--- src/rtl/mips_pkg.sv ---
// Shared MIPS encoding constants: opcode/funct values and R-type field positions.
// Pure definitions, no logic.
package mips_pkg;

   localparam logic [5:0]  OP_RTYPE  = 6'h00;
   localparam logic [5:0]  FUNCT_ADD = 6'h20;
   localparam logic [5:0]  FUNCT_SUB = 6'h22;

   localparam int OPCODE_LSB = 26;
   localparam int RS_LSB     = 21;
   localparam int RT_LSB     = 16;
   localparam int RD_LSB     = 11;
   localparam int SHAMT_LSB  = 6;
   localparam int FUNCT_LSB  = 0;

   localparam logic [31:0] NOP = 32'h0;

endpackage

--- src/rtl/rtype_field_decode.sv ---
// Combinational R-type field slicer; zero latency, no handshake (pure decode).
// Shared with the datapath decode stage.
module rtype_field_decode
   import mips_pkg::*;
(
   input  logic [31:0] instr,
   output logic [4:0]  rs,
   output logic [4:0]  rt,
   output logic [4:0]  rd,
   output logic [4:0]  shamt,
   output logic [5:0]  funct,
   output logic        is_rtype
);

   assign rs       = instr[RS_LSB    +: 5];
   assign rt       = instr[RT_LSB    +: 5];
   assign rd       = instr[RD_LSB    +: 5];
   assign shamt    = instr[SHAMT_LSB +: 5];
   assign funct    = instr[FUNCT_LSB +: 6];
   assign is_rtype = (instr[OPCODE_LSB +: 6] == OP_RTYPE);

endmodule

--- src/rtl/instr_prefetch_queue.sv ---
// Fetch-to-datapath FIFO with first-word fall-through; push visible one cycle later.
// in_ready drops when full (no same-cycle pop bypass); flush empties the queue.
module instr_prefetch_queue
   import mips_pkg::*;
#(
   parameter int DEPTH  = 4,
   parameter int DATA_W = 32,
   parameter int PC_W   = 32,
   localparam int PTR_W = $clog2(DEPTH),
   localparam int CNT_W = $clog2(DEPTH + 1)
) (
   input  logic              clk,
   input  logic              rst_n,
   input  logic              flush,
   input  logic              in_valid,
   output logic              in_ready,
   input  logic [DATA_W-1:0] in_instr,
   input  logic [PC_W-1:0]   in_pc,
   output logic              out_valid,
   input  logic              out_ready,
   output logic [DATA_W-1:0] out_instr,
   output logic [PC_W-1:0]   out_pc,
   output logic [4:0]        out_rs,
   output logic [4:0]        out_rt,
   output logic [4:0]        out_rd,
   output logic [4:0]        out_shamt,
   output logic [5:0]        out_funct,
   output logic              out_is_rtype,
   output logic [CNT_W-1:0]  count
);

   logic [DATA_W-1:0] mem_instr [DEPTH];
   logic [PC_W-1:0]   mem_pc    [DEPTH];
   logic [PTR_W-1:0]  wr_ptr;
   logic [PTR_W-1:0]  rd_ptr;
   logic              push;
   logic              pop;
   logic              dec_is_rtype;

   assign in_ready  = (count != CNT_W'(DEPTH));
   assign out_valid = (count != '0);
   assign push      = in_valid && in_ready;
   assign pop       = out_valid && out_ready;

   always_ff @(posedge clk or negedge rst_n) begin
      if (!rst_n) begin
         wr_ptr <= '0;
         rd_ptr <= '0;
         count  <= '0;
      end else if (flush) begin
         wr_ptr <= '0;
         rd_ptr <= '0;
         count  <= '0;
      end else begin
         if (push) wr_ptr <= wr_ptr + PTR_W'(1);
         if (pop)  rd_ptr <= rd_ptr + PTR_W'(1);
         case ({push, pop})
            2'b10:   count <= count + CNT_W'(1);
            2'b01:   count <= count - CNT_W'(1);
            default: count <= count;
         endcase
      end
   end

   // Storage needs no reset: count gates every read of it.
   always_ff @(posedge clk) begin
      if (push && !flush) begin
         mem_instr[wr_ptr] <= in_instr;
         mem_pc[wr_ptr]    <= in_pc;
      end
   end

   assign out_instr = out_valid ? mem_instr[rd_ptr] : DATA_W'(NOP);
   assign out_pc    = out_valid ? mem_pc[rd_ptr]    : '0;

   rtype_field_decode u_decode (
      .instr    (out_instr[31:0]),
      .rs       (out_rs),
      .rt       (out_rt),
      .rd       (out_rd),
      .shamt    (out_shamt),
      .funct    (out_funct),
      .is_rtype (dec_is_rtype)
   );

   // A zeroed empty head decodes as opcode 0, so qualify it.
   assign out_is_rtype = dec_is_rtype && out_valid;

endmodule

--- config.mk ---
export PLATFORM = ihp-sg13g2
export DESIGN_NAME = instr_prefetch_queue
export DESIGN_NICKNAME = d
export VERILOG_FILES = /design/src/rtl/mips_pkg.sv /design/src/rtl/rtype_field_decode.sv /design/src/rtl/instr_prefetch_queue.sv
export SDC_FILE = /design/constraint.sdc
export NUM_CORES = 1
export LEC_CHECK = 0
export BUFFER_PORTS_ARGS = -buffer_cell sg13g2_buf_1
export CORE_ASPECT_RATIO = 1.5
export CORE_MARGIN = 20
export CORE_UTILIZATION = 35
export DETAILED_ROUTE_END_ITERATION = 16
export SLEW_MARGIN = 20
export SYNTH_ARGS = -nofsm -noshare
export SYNTH_HDL_FRONTEND = slang
export SYNTH_HIERARCHICAL = 1
export SYNTH_SLANG_ARGS = --single-unit
--- constraint.sdc ---
create_clock -name clk -period 2.12 [get_ports clk]
set_clock_uncertainty 0.1 [all_clocks]
set_input_delay 0.106 -clock clk [delete_from_list [all_inputs] [get_ports clk]]
set_output_delay 0.106 -clock clk [all_outputs]
set_load 0.03 [all_outputs]
== Word-level counts from Yosys, hierarchy flattened ==
Memories as Yosys holds them, arrays and structs flattened.
Index checks and enable logic that the tools add are counted.
Widths: inputs -> output; s select.

* Equality and inequality tests: 3
* $add $sub $neg: 4
* Mux-type cells: 10
* Reductions and logical operators: 10

{| class="wikitable"
|+ Operators with widths
! cell !! number
|-
| $mux 32 || 2
|-
| $mux 2 || 4
|-
| $logic_not 6->1 || 1
|-
| $pmux 3 s2 || 1
|-
| $reduce_bool 3->1 || 2
|-
| $add 2x1->2 const B || 2
|-
| $logic_and 1x1->1 || 4
|-
| $reduce_bool 2->1 || 2
|-
| $add 3x1->3 const B || 1
|-
| $mux 3 || 1
|-
| $ne 3x3->1 const B || 1
|-
| $sub 3x1->3 const B || 1
|-
| $eq 2x1->1 const B || 1
|-
| $eq 2x2->1 const B || 1
|-
| $mux 1 || 2
|-
| $logic_not 1->1 || 1
|}

* Flip-flop bits (word level): 7
* Logic and storage cells: 32
* Input bits: 69
* Bits in writable memories: 256
* Memories kept: 2

{| class="wikitable"
|+ Memory list
! memory !! depth !! width !! read ports !! clocked after memory_dff !! write ports !! RTL line !! text
|-
| mem_instr || 4 || 32 || 1 || 0 || 1 || instr_prefetch_queue.sv:32 || <nowiki>logic [DATA_W-1:0] mem_instr [DEPTH];</nowiki>
|-
| mem_pc || 4 || 32 || 1 || 0 || 1 || instr_prefetch_queue.sv:33 || <nowiki>logic [PC_W-1:0] mem_pc [DEPTH];</nowiki>
|}

== Logic depth before layout (Yosys ltp) ==
Gate-level depths: netlist (run 1).

* Depth in word-level cells: 5
* Depth in mapped cells: 9
* Mapped depth without buffers: 5

== By module ==
Netlist (run 1), hierarchy kept.

{| class="wikitable"
|+ By module, submodules not included
! module !! seq. area each (um2) !! area an instance (um2) !! cells an instance !! times used
|-
| instr_prefetch_queue || 12884.1 || 22661.8 || 750 || 1
|-
| rtype_field_decode || 0.0 || 219.5 || 28 || 1
|}

== Worst setup path after synthesis (run 1) ==
No wires, ideal clock.

* Path kind: reg-to-output
* Start point: register count[0]
* End point: output port out_is_rtype
* Path slack: 495 ps
* Cell stages (with the launch flop): 10
* Buffers on the path: 4
* Data arrival time: 1419 ps
* Cell sequence: dfrbpq_1 -> buf_16 -> or3_1 -> buf_2 -> buf_2 -> buf_2 -> and2_1 -> or4_1 -> nor3_2 -> and2_1

* Longest elaborated chain between the ends: 4

{| class="wikitable"
|+ RTL lines
! what !! RTL line !! text
|-
| start: declaration || instr_prefetch_queue.sv:29 || <nowiki>output logic [CNT_W-1:0] count</nowiki>
|-
| start signal: assignment || instr_prefetch_queue.sv:58 || <nowiki>2'b10: count <= count + CNT_W'(1);</nowiki>
|-
| start signal: assignment || instr_prefetch_queue.sv:59 || <nowiki>2'b01: count <= count - CNT_W'(1);</nowiki>
|-
| start signal: assignment || instr_prefetch_queue.sv:60 || <nowiki>default: count <= count;</nowiki>
|-
| $reduce_bool 3->1 || instr_prefetch_queue.sv:41 || <nowiki>assign out_valid = (count != '0);</nowiki>
|-
| $mux 32 || instr_prefetch_queue.sv:73 || <nowiki>assign out_instr = out_valid ? mem_instr[rd_ptr] : DATA_W'(NOP);</nowiki>
|-
| net out_instr[26] || instr_prefetch_queue.sv:21 || <nowiki>output logic [DATA_W-1:0] out_instr,</nowiki>
|-
| $logic_not 6->1 || rtype_field_decode.sv:20 || <nowiki>assign is_rtype = (instr[OPCODE_LSB +: 6] == OP_RTYPE);</nowiki>
|-
| net dec_is_rtype || instr_prefetch_queue.sv:38 || <nowiki>logic dec_is_rtype;</nowiki>
|-
| $logic_and 1x1->1 || instr_prefetch_queue.sv:87 || <nowiki>assign out_is_rtype = dec_is_rtype && out_valid;</nowiki>
|-
| end: declaration || instr_prefetch_queue.sv:28 || <nowiki>output logic out_is_rtype,</nowiki>
|}

The timed path passes the listed nets, and every way through them passes these cells.

== Final worst setup path (run 1) ==
* Start point: register rd_ptr[0]
* End point: output port out_instr[18]

* Longest elaborated chain between the ends: 2

{| class="wikitable"
|+ RTL lines
! what !! RTL line !! text
|-
| start: declaration || instr_prefetch_queue.sv:35 || <nowiki>logic [PTR_W-1:0] rd_ptr;</nowiki>
|-
| start signal: assignment || instr_prefetch_queue.sv:56 || <nowiki>if (pop) rd_ptr <= rd_ptr + PTR_W'(1);</nowiki>
|-
| $mem_v2 4x32 || -- ||
|-
| $mux 32 || instr_prefetch_queue.sv:73 ||
|-
| end: declaration || instr_prefetch_queue.sv:21 ||
|}

No other way between the ends.

==> results of run 1 <==
[cell type report]
type                            instances  area (µm²)  area share, %
Tie cell                              256        1858          6.621
Clock inverter                          1       5.443        0.01940
Timing Repair Buffer                  311        2930          10.44
Clock buffer                           49        2223          7.921
Multi-Input combinational cell        426        8119          28.94
Sequential cell                       263       12880          45.92
Inverter                                5       39.92         0.1423
[cells by family after synthesis]
kind of cell,share of synthesized area (%)
buf+inv,8.183
xor+xnor,0.1903
other cells,0.03172
simple gates,3.806
mux,31.02
flops,56.31
compound gates,0.4596
[metrics by stage]
stage / setup WS, ns / util (%) / hold WS, ns
floorplan: 0.4950 / - / 0.08729
global placement: 0.3863 / 38.33 / 0.2083
detailed placement: 0.3523 / 38.33 / 0.2092
CTS: 0.03358 / 43.45 / 0.006548
global route: 0.04493 / 43.46 / 0.02334
finish: 0.1874 / 43.46 / 0.04395
[power groups by stage]
stage	logic (mW)	clock network, mW	registers, mW
after floorplan	1.76	0	8.82
after global placement	2.04	0	8.98
after detailed placement	2.06	0	9.01
after CTS	2.16	5.01	8.96
after global routing	2.32	5.18	9.05
final	2.12	4.93	8.94
[sequential cells by signal, summed over array words and instances, names as in the netlist]
name       count
rd_ptr         2
wr_ptr         2
count          3
mem_instr    128
mem_pc       128
[cell usage after synthesis, types with 2 or more instances]
cell | instances | share of area (%)
a21oi_1 | 3 | 0.12
a221oi_1 | 2 | 0.13
a22oi_1 | 2 | 0.095
and2_1 | 66 | 2.6
buf_1 | 35 | 1.1
buf_16 | 28 | 5.6
buf_2 | 10 | 0.40
buf_4 | 2 | 0.13
buf_8 | 8 | 0.82
dfrbpq_1 | 263 | 56
inv_1 | 4 | 0.095
mux2_1 | 248 | 20
mux2_2 | 8 | 0.70
mux4_1 | 64 | 11
nand2_1 | 2 | 0.063
nand2b_1 | 2 | 0.079
nand4_1 | 3 | 0.14
nor2_1 | 6 | 0.19
nor2_2 | 2 | 0.095
nor2b_1 | 3 | 0.12
o21ai_1 | 3 | 0.12
xor2_1 | 2 | 0.13
[layer usage]
metal   track usage (%)  up-vias  share of wire [%]
Metal5                0        -                  0
Metal3            9.930       26                 46
Metal4                0        0               0.24
Metal2            14.72     3199                 54
Metal1                -     3892                  -
[path summary, 6_finish.rpt]
| path | depth (start not counted) | endpoint | slack, ns | from |
|---|---|---|---|---|
| min in group asynchronous | 1 | rd_ptr[0] | 0.09 | rst_n |
| worst min register to register | 1 | mem_instr[3][10] | 0.21 | mem_instr[3][10] |
| worst min-delay path | 2 | count[0] | 0.04 | in_valid |
| worst max-delay path | 5 | out_instr[18] | 0.19 | rd_ptr[0] |
| worst max register to register | 6 | mem_pc[3][17] | 0.53 | count[0] |
| max in group asynchronous | 1 | rd_ptr[1] | 1.81 | rst_n |
[repair_timing]
| action | 4_1_cts | 5_1_grt |
|---|---|---|
| resized for setup | 0 | 3 |
| hold buffers | 66 | 0 |
| setup endpoints to repair | 0 | 25 |
| endpoints found under the hold margin | 262 | 0 |
| setup buffers | 0 | 0 |
==> impl_metrics.toml, run 1 <==
[outcome]
status = "completed"

[route]
wl_mm = 39.67
wl_per_cell_um = 30.26
postRouteAntennaNets = 0
wl_metal2_mm = 21.38
vias_per_cell = 5.429
wl_metal3_mm = 18.19
drc = 0
metal4_length_um = 96
firstDrtPassIters = 4
drt_iter0_drc = 211
via_count = 7117

[sta]
drv_fanout = 0
grt_setup_unrepaired = "no"
slew_viol_final = 0
relSlewSlack_pct = 83.26
tns_ns = 0
period_share_pct = 91.16
worst_pin_slew_ns = 0.4198
setup_violations = 0
final.min_clock_period_ns = 1.933
hold_viol = 0
max_freq_mhz = 517.4

[final_layout]
n_fill_cell = 3674
layout_commonest_cell = "dfrbpq_1"
final_cell_mix = "263 x dfrbpq_1, 256 x tiehi, 248 x mux2_1"
stdcell_count = 1311
drive_gt1_share_pct = 7.094
area_delta_synth_final_pct = 22.63
diodes = 0
nets = 1374
final_area_um2 = 28060

[worst_setup_path]
crit_top_cell = "buf_1"
crit_path_cell_trace = "buf_1, buf_2, mux4_1, and2_1, buf_1"
cp-start-kind = "register"
crit_buf_inv = 3
critPathMaxFanout = 8
critPathTopFamily = "buffers and inverters"
end_kind = "output pin"
slowest_delay_ns = 0.33
slowest_stage = "dfrbpq_1"
arrival_ns = 1.73
crit_type = "register to output pin"
cp.required_ns = 1.91

[floorplan]
die_h_um = 353.2
die_area_um2 = 87850
die-width_um = 248.8
rows = 82
taps = 0
io_pins = 165
core-area_um2 = 64570
start_util_pct = 35.44

[global_route]
antenna_found_initial = 0
grt_max_degree = 9
grt_pass1_wl_mm = 61.01
grt-ovfl-total = 0
grtUsageTotal_pct = 6.050
grt_pass1_vias = 8291

[clock_network]
clk_pin_slew_ns = 0.03
numClockSinks = 263
cts_root_buffer = "buf_16"
cts_made_buffers = 42
tritoncts = "built"
cts_buffer_depth = 3
cts-htree-levels = 3
worstSkewPairLatency_ns = 0.27

[job]
max_cap_violations = 0

[logic_synthesis]
yosysWarnings = 4
yosysUniqueCellTypes = 34
seq_area_frac_synth_pct = 56.31
ys_ff_latch = 263
avgSynthCellArea_um2 = 29.41
syn_inst = 778
synth_area_um2 = 22880
ys.flop_type = "dfrbpq_1"

[place]
placed_area_um2 = 24750
port_buffers = 164
gp_congestion = 0.5199
hpwl_mm = 29.25
dp_cells = 1195

[power]
power_density_nw_per_um2 = 570.0
switching_share_pct = 17.96
peakVddDrop_v = 0.01090
p_leak_nw = 2492
power.switching_mw = 2.873
p_total_mw = 16.00
combinationalPowerShare_pct = 13.3
p_int_mw = 13.12
seqPwrFrac_pct = 55.9
clkPwrFrac_pct = 30.8

[hold_path]
hold_path_class = "input port to register"
Power figures use the tool's default switching activity.
==> run 2: changes to the inputs <==
- CTS_CLUSTER_DIAMETER: unset -> 60
- PLACE_DENSITY: unset -> 0.6
==> impl_metrics.toml, run 2 (same netlist as run 1, synthesis figures left out) <==
[worst_setup_path]
end_kind = "output pin"
r2r_cells = 7
ff2ff_setup_slack_ns = 0.36
arrival_ns = 1.68
cp-start-kind = "register"
reg2reg_from = "count[1]"
crit_type = "register to output pin"
critPathMaxFanout = 8
rr_endpoint = "mem_instr[2][11]"
cp.required_ns = 1.91

[route]
wl_mm = 39.58
wl_per_cell_um = 29.91
vias_per_cell = 5.388
wl_metal2_mm = 20.76
metal4_length_um = 72
via_count = 7128
postRouteAntennaNets = 0
firstDrtPassIters = 4
wl_metal3_mm = 18.74
drt_iter0_drc = 197
drc = 0

[power]
power_density_nw_per_um2 = 574.1
p_leak_nw = 2477
peakVddDrop_v = 0.009471

[clock_network]
cts_hold_buf = 67
clk_pin_slew_ns = 0.02
numClockSinks = 263
tritoncts = "built"
cts-htree-levels = 3
worstSkewPairLatency_ns = 0.26
cts_made_buffers = 45
ctsResizeCount = 0
postCtsSetupBuffers = 0
cts_root_buffer = "buf_16"
cts_buffer_depth = 3

[final_layout]
reg_top3 = "mem_instr: 128 flops, mem_pc: 128 flops, count: 3 flops"
postLayoutCoreUtil_pct = 43.69
final_area_um2 = 28210
layout_commonest_cell = "dfrbpq_1"
diodes = 0
drive_gt1_share_pct = 6.349
n_fill_cell = 3732
final_cell_mix = "263 x dfrbpq_1, 256 x tiehi, 248 x mux2_1"
nets = 1379
area_delta_synth_final_pct = 23.29

[global_route]
grt_util_metal3_pct = 10.17
grt_use_metal2_pct = 14.30
grtUsageTotal_pct = 6.023
grt.metal4_usage_pct = 0
grt_pass1_vias = 8373
antenna_found_initial = 0
gr-max-usage-layer = "Metal2"
grt-ovfl-total = 0
grt_max_degree = 9
grt_pass1_wl_mm = 61.12

[sta]
hold_viol = 0
worst_pin_slew_ns = 0.3671
drv_fanout = 0
tns_ns = 0
period_share_pct = 88.91
setup_violations = 0
final.min_clock_period_ns = 1.885
relSlewSlack_pct = 85.36
max_freq_mhz = 530.5
slew_viol_final = 0
grt_setup_unrepaired = "no"

[hold_path]
hold_path_class = "input port to asynchronous set/reset pin"

[floorplan]
core-area_um2 = 64570
die_area_um2 = 87850
taps = 0
rows = 82
start_util_pct = 35.44
io_pins = 165
die-width_um = 248.8
die_h_um = 353.2

[place]
hpwl_mm = 29.62
port_buffers = 164
placed_area_um2 = 24750
gp_congestion = 0.5184

[outcome]
status = "completed"

[job]
max_cap_violations = 0
-- run 2: cell count changes in the layout (fill, tap and decap cells not counted) --
| cell | change |
|---|---|
| buf_2 | -15 |
| buf_16 | +1 |
| buf_8 | +3 |
| or3_2 | -1 |
| or3_1 | +1 |
| inv_1 | +4 |
| dlygate4sd3_1 | +1 |
| buf_1 | +15 |
| inv_2 | +2 |
| inv_4 | +1 |
-- run 2: how the worst max path moves through the flow --
stage / start / end / slack [ns] / cells after the start
floorplan: count[0] / out_is_rtype / 0.49 / 9
global placement: count[1] / mem_instr[2][17] / 0.28 / 7
detailed placement: count[1] / mem_instr[2][12] / 0.24 / 7
CTS: rd_ptr[1] / out_pc[11] / 0.15 / 6
global route: rd_ptr[1] / out_pc[11] / 0.05 / 6
finish: rd_ptr[1] / out_pc[11] / 0.24 / 6
-- run 2: report_power, final --
part | total, mW | switching [mW] | internal, mW
Clock | 5.13 | 1.62 | 3.51
Sequential | 8.94 | 0.442 | 8.50
Combinational | 2.12 | 0.858 | 1.27
-- run 2: through the flow --
step	hold slack, ns	worst slack [ns]	std cells	power, mW
2_1_floorplan	0.08729	0.4950	1033	10.58
3_3_place_gp	0.2083	0.2771	1196	11.03
3_5_place_dp	0.2096	0.2380	1196	11.06
4_1_cts	0.1016	0.1490	1323	16.32
5_1_grt	0.1167	0.05470	1323	16.75
6_report	0.1254	0.2351	1323	16.19
-- run 2: metal layers --
layer	part of all wire [%]	vias up
Metal1	-	3917
Metal2	52	3199
Metal3	47	12
Metal4	0.18	0
Metal5	0	-
-- run 2: area by class of cell --
cell class	count	area [µm²]	area share [%]
Sequential cell	263	12880	45.67
Clock inverter	8	52.62	0.1865
Tie cell	256	1858	6.586
Clock buffer	52	2315	8.207
Multi-Input combinational cell	426	8118	28.78
Inverter	5	39.92	0.1415
Timing Repair Buffer	313	2943	10.43
-- run 2: worst max-delay path, cell delays in order, from the launching register on --
cell	delay, ns
dfrbpq_1	0.32
buf_2	0.22
buf_1	0.14
buf_1	0.28
mux4_1	0.23
and2_1	0.09
buf_1	0.13
==> run 3: changes to the inputs <==
- clock period: 2.12 -> 2.2 ns (I/O delays scaled with it)
==> impl_metrics.toml, run 3 (same netlist as run 1, synthesis figures left out) <==
[final_layout]
n_fill_cell = 3686
reg_top3 = "mem_instr: 128 flops, mem_pc: 128 flops, count: 3 flops"
multi_input_area_um2 = 8118
nets = 1376
regArea_um2 = 12880
layout_commonest_cell = "dfrbpq_1"
drive_gt1_share_pct = 5.980
diodes = 0
final_cell_mix = "263 x dfrbpq_1, 256 x tiehi, 248 x mux2_1"
area_delta_synth_final_pct = 22.81

[worst_setup_path]
cp.required_ns = 1.99
slowest_stage = "dfrbpq_1"
crit_path_cell_trace = "buf_2, buf_1, mux4_1, and2_1, buf_1"
arrival_ns = 1.73
critPathMaxFanout = 7
crit_type = "register to output pin"
cp-start-kind = "register"
crit_top_cell = "buf_1"
slowest_delay_ns = 0.36
end_kind = "output pin"

[route]
wl_mm = 39.76
vias_per_cell = 5.335
drt_iter0_drc = 243
via_count = 7048
wl_per_cell_um = 30.10
postRouteAntennaNets = 0
firstDrtPassIters = 4
drc = 0

[outcome]
status = "completed"

[floorplan]
io_pins = 165
start_util_pct = 35.44
taps = 0
die_h_um = 353.2
rows = 82
die_area_um2 = 87850
die-width_um = 248.8
core-area_um2 = 64570

[clock_network]
worstSkewPairLatency_ns = 0.26
postCtsSetupBuffers = 0
clk_pin_slew_ns = 0.02
tritoncts = "built"
cts_buffer_depth = 3
cts_made_buffers = 44
cts-htree-levels = 3
numClockSinks = 263
cts_root_buffer = "buf_16"

[global_route]
grtUsageTotal_pct = 6.018
grt_pass1_vias = 8214
grt_max_degree = 9
antenna_found_initial = 0
grt_pass1_wl_mm = 60.82
grt-ovfl-total = 0

[sta]
final.min_clock_period_ns = 1.939
worst_pin_slew_ns = 0.3633
grt_setup_unrepaired = "no"
hold_viol = 0
period_share_pct = 88.15
max_freq_mhz = 515.6
tns_ns = 0
slew_viol_final = 0
relSlewSlack_pct = 85.51
drv_fanout = 0
setup_violations = 0

[power]
power_density_nw_per_um2 = 552.1
peakVddDrop_v = 0.006137
p_leak_nw = 2490
p_total_mw = 15.51

[hold_path]
hold_path_class = "input port to register"

[job]
max_cap_violations = 0

[place]
port_buffers = 164
gp_congestion = 0.5196
hpwl_mm = 30.05
[run 3: timing repair]
| item | 4_1_cts | 5_1_grt |
|---|---|---|
| endpoints found under the hold margin | 261 | 0 |
| hold buffers | 65 | 0 |
| resized for setup | 0 | 0 |
[run 3: layer usage]
layer | GRT usage [%] | wire length (µm)
Metal5 | 0 | 0
Metal3 | 10.04 | 18520
Metal2 | 14.44 | 21200
Metal4 | 0 | 39
[run 3: area by class of cell]
class | instances | area share [%]
clock buffer | 51 | 8.077
clock inverter | 9 | 0.1872
inverter | 5 | 0.1420
multi-input combinational | 426 | 28.89
sequential | 263 | 45.85
tie | 256 | 6.612
timing repair buffer | 311 | 10.25
[run 3: per-stage QoR]
stage	hold slack (ns)	setup slack [ns]	util (%)	cell area [µm²]	cells
6_report	0.05287	0.2607	43.52	28100	1321
4_1_cts	0.01718	0.1605	43.52	28100	1321
2_1_floorplan	0.09129	0.5710	-	24730	1033
3_3_place_gp	0.2085	0.4964	38.28	24720	1196
3_5_place_dp	0.2092	0.4804	38.28	24720	1196
5_1_grt	0.02376	0.08300	43.52	28100	1321
[run 3: final timing paths]
| kind | slack [ns] | to | from | cells past startpoint |
|---|---|---|---|---|
| setup / recovery | 0.26 | out_pc[28] | rd_ptr[0] | 5 |
| setup reg to reg | 0.51 | mem_instr[0][8] | count[1] | 7 |
| min in group asynchronous | 0.10 | rd_ptr[1] | rst_n | 1 |
| hold reg to reg | 0.21 | mem_pc[3][24] | mem_pc[3][24] | 1 |
| hold / removal | 0.05 | count[0] | in_valid | 2 |
| max in group asynchronous | 1.88 | count[1] | rst_n | 1 |
[run 3: report_power, final]
group	switching (mW)	total, mW	internal (mW)
Clock	1.54	4.86	3.32
Sequential	0.432	8.62	8.19
Combinational	0.824	2.04	1.21
[run 3: worst max-delay path: cells and delay by family (launching register included)]
| family | cells | cell delay [ns] |
|---|---|---|
| simple gates | 1 | 0.10 |
| buf+inv | 3 | 0.69 |
| flops | 1 | 0.36 |
| mux | 1 | 0.32 |
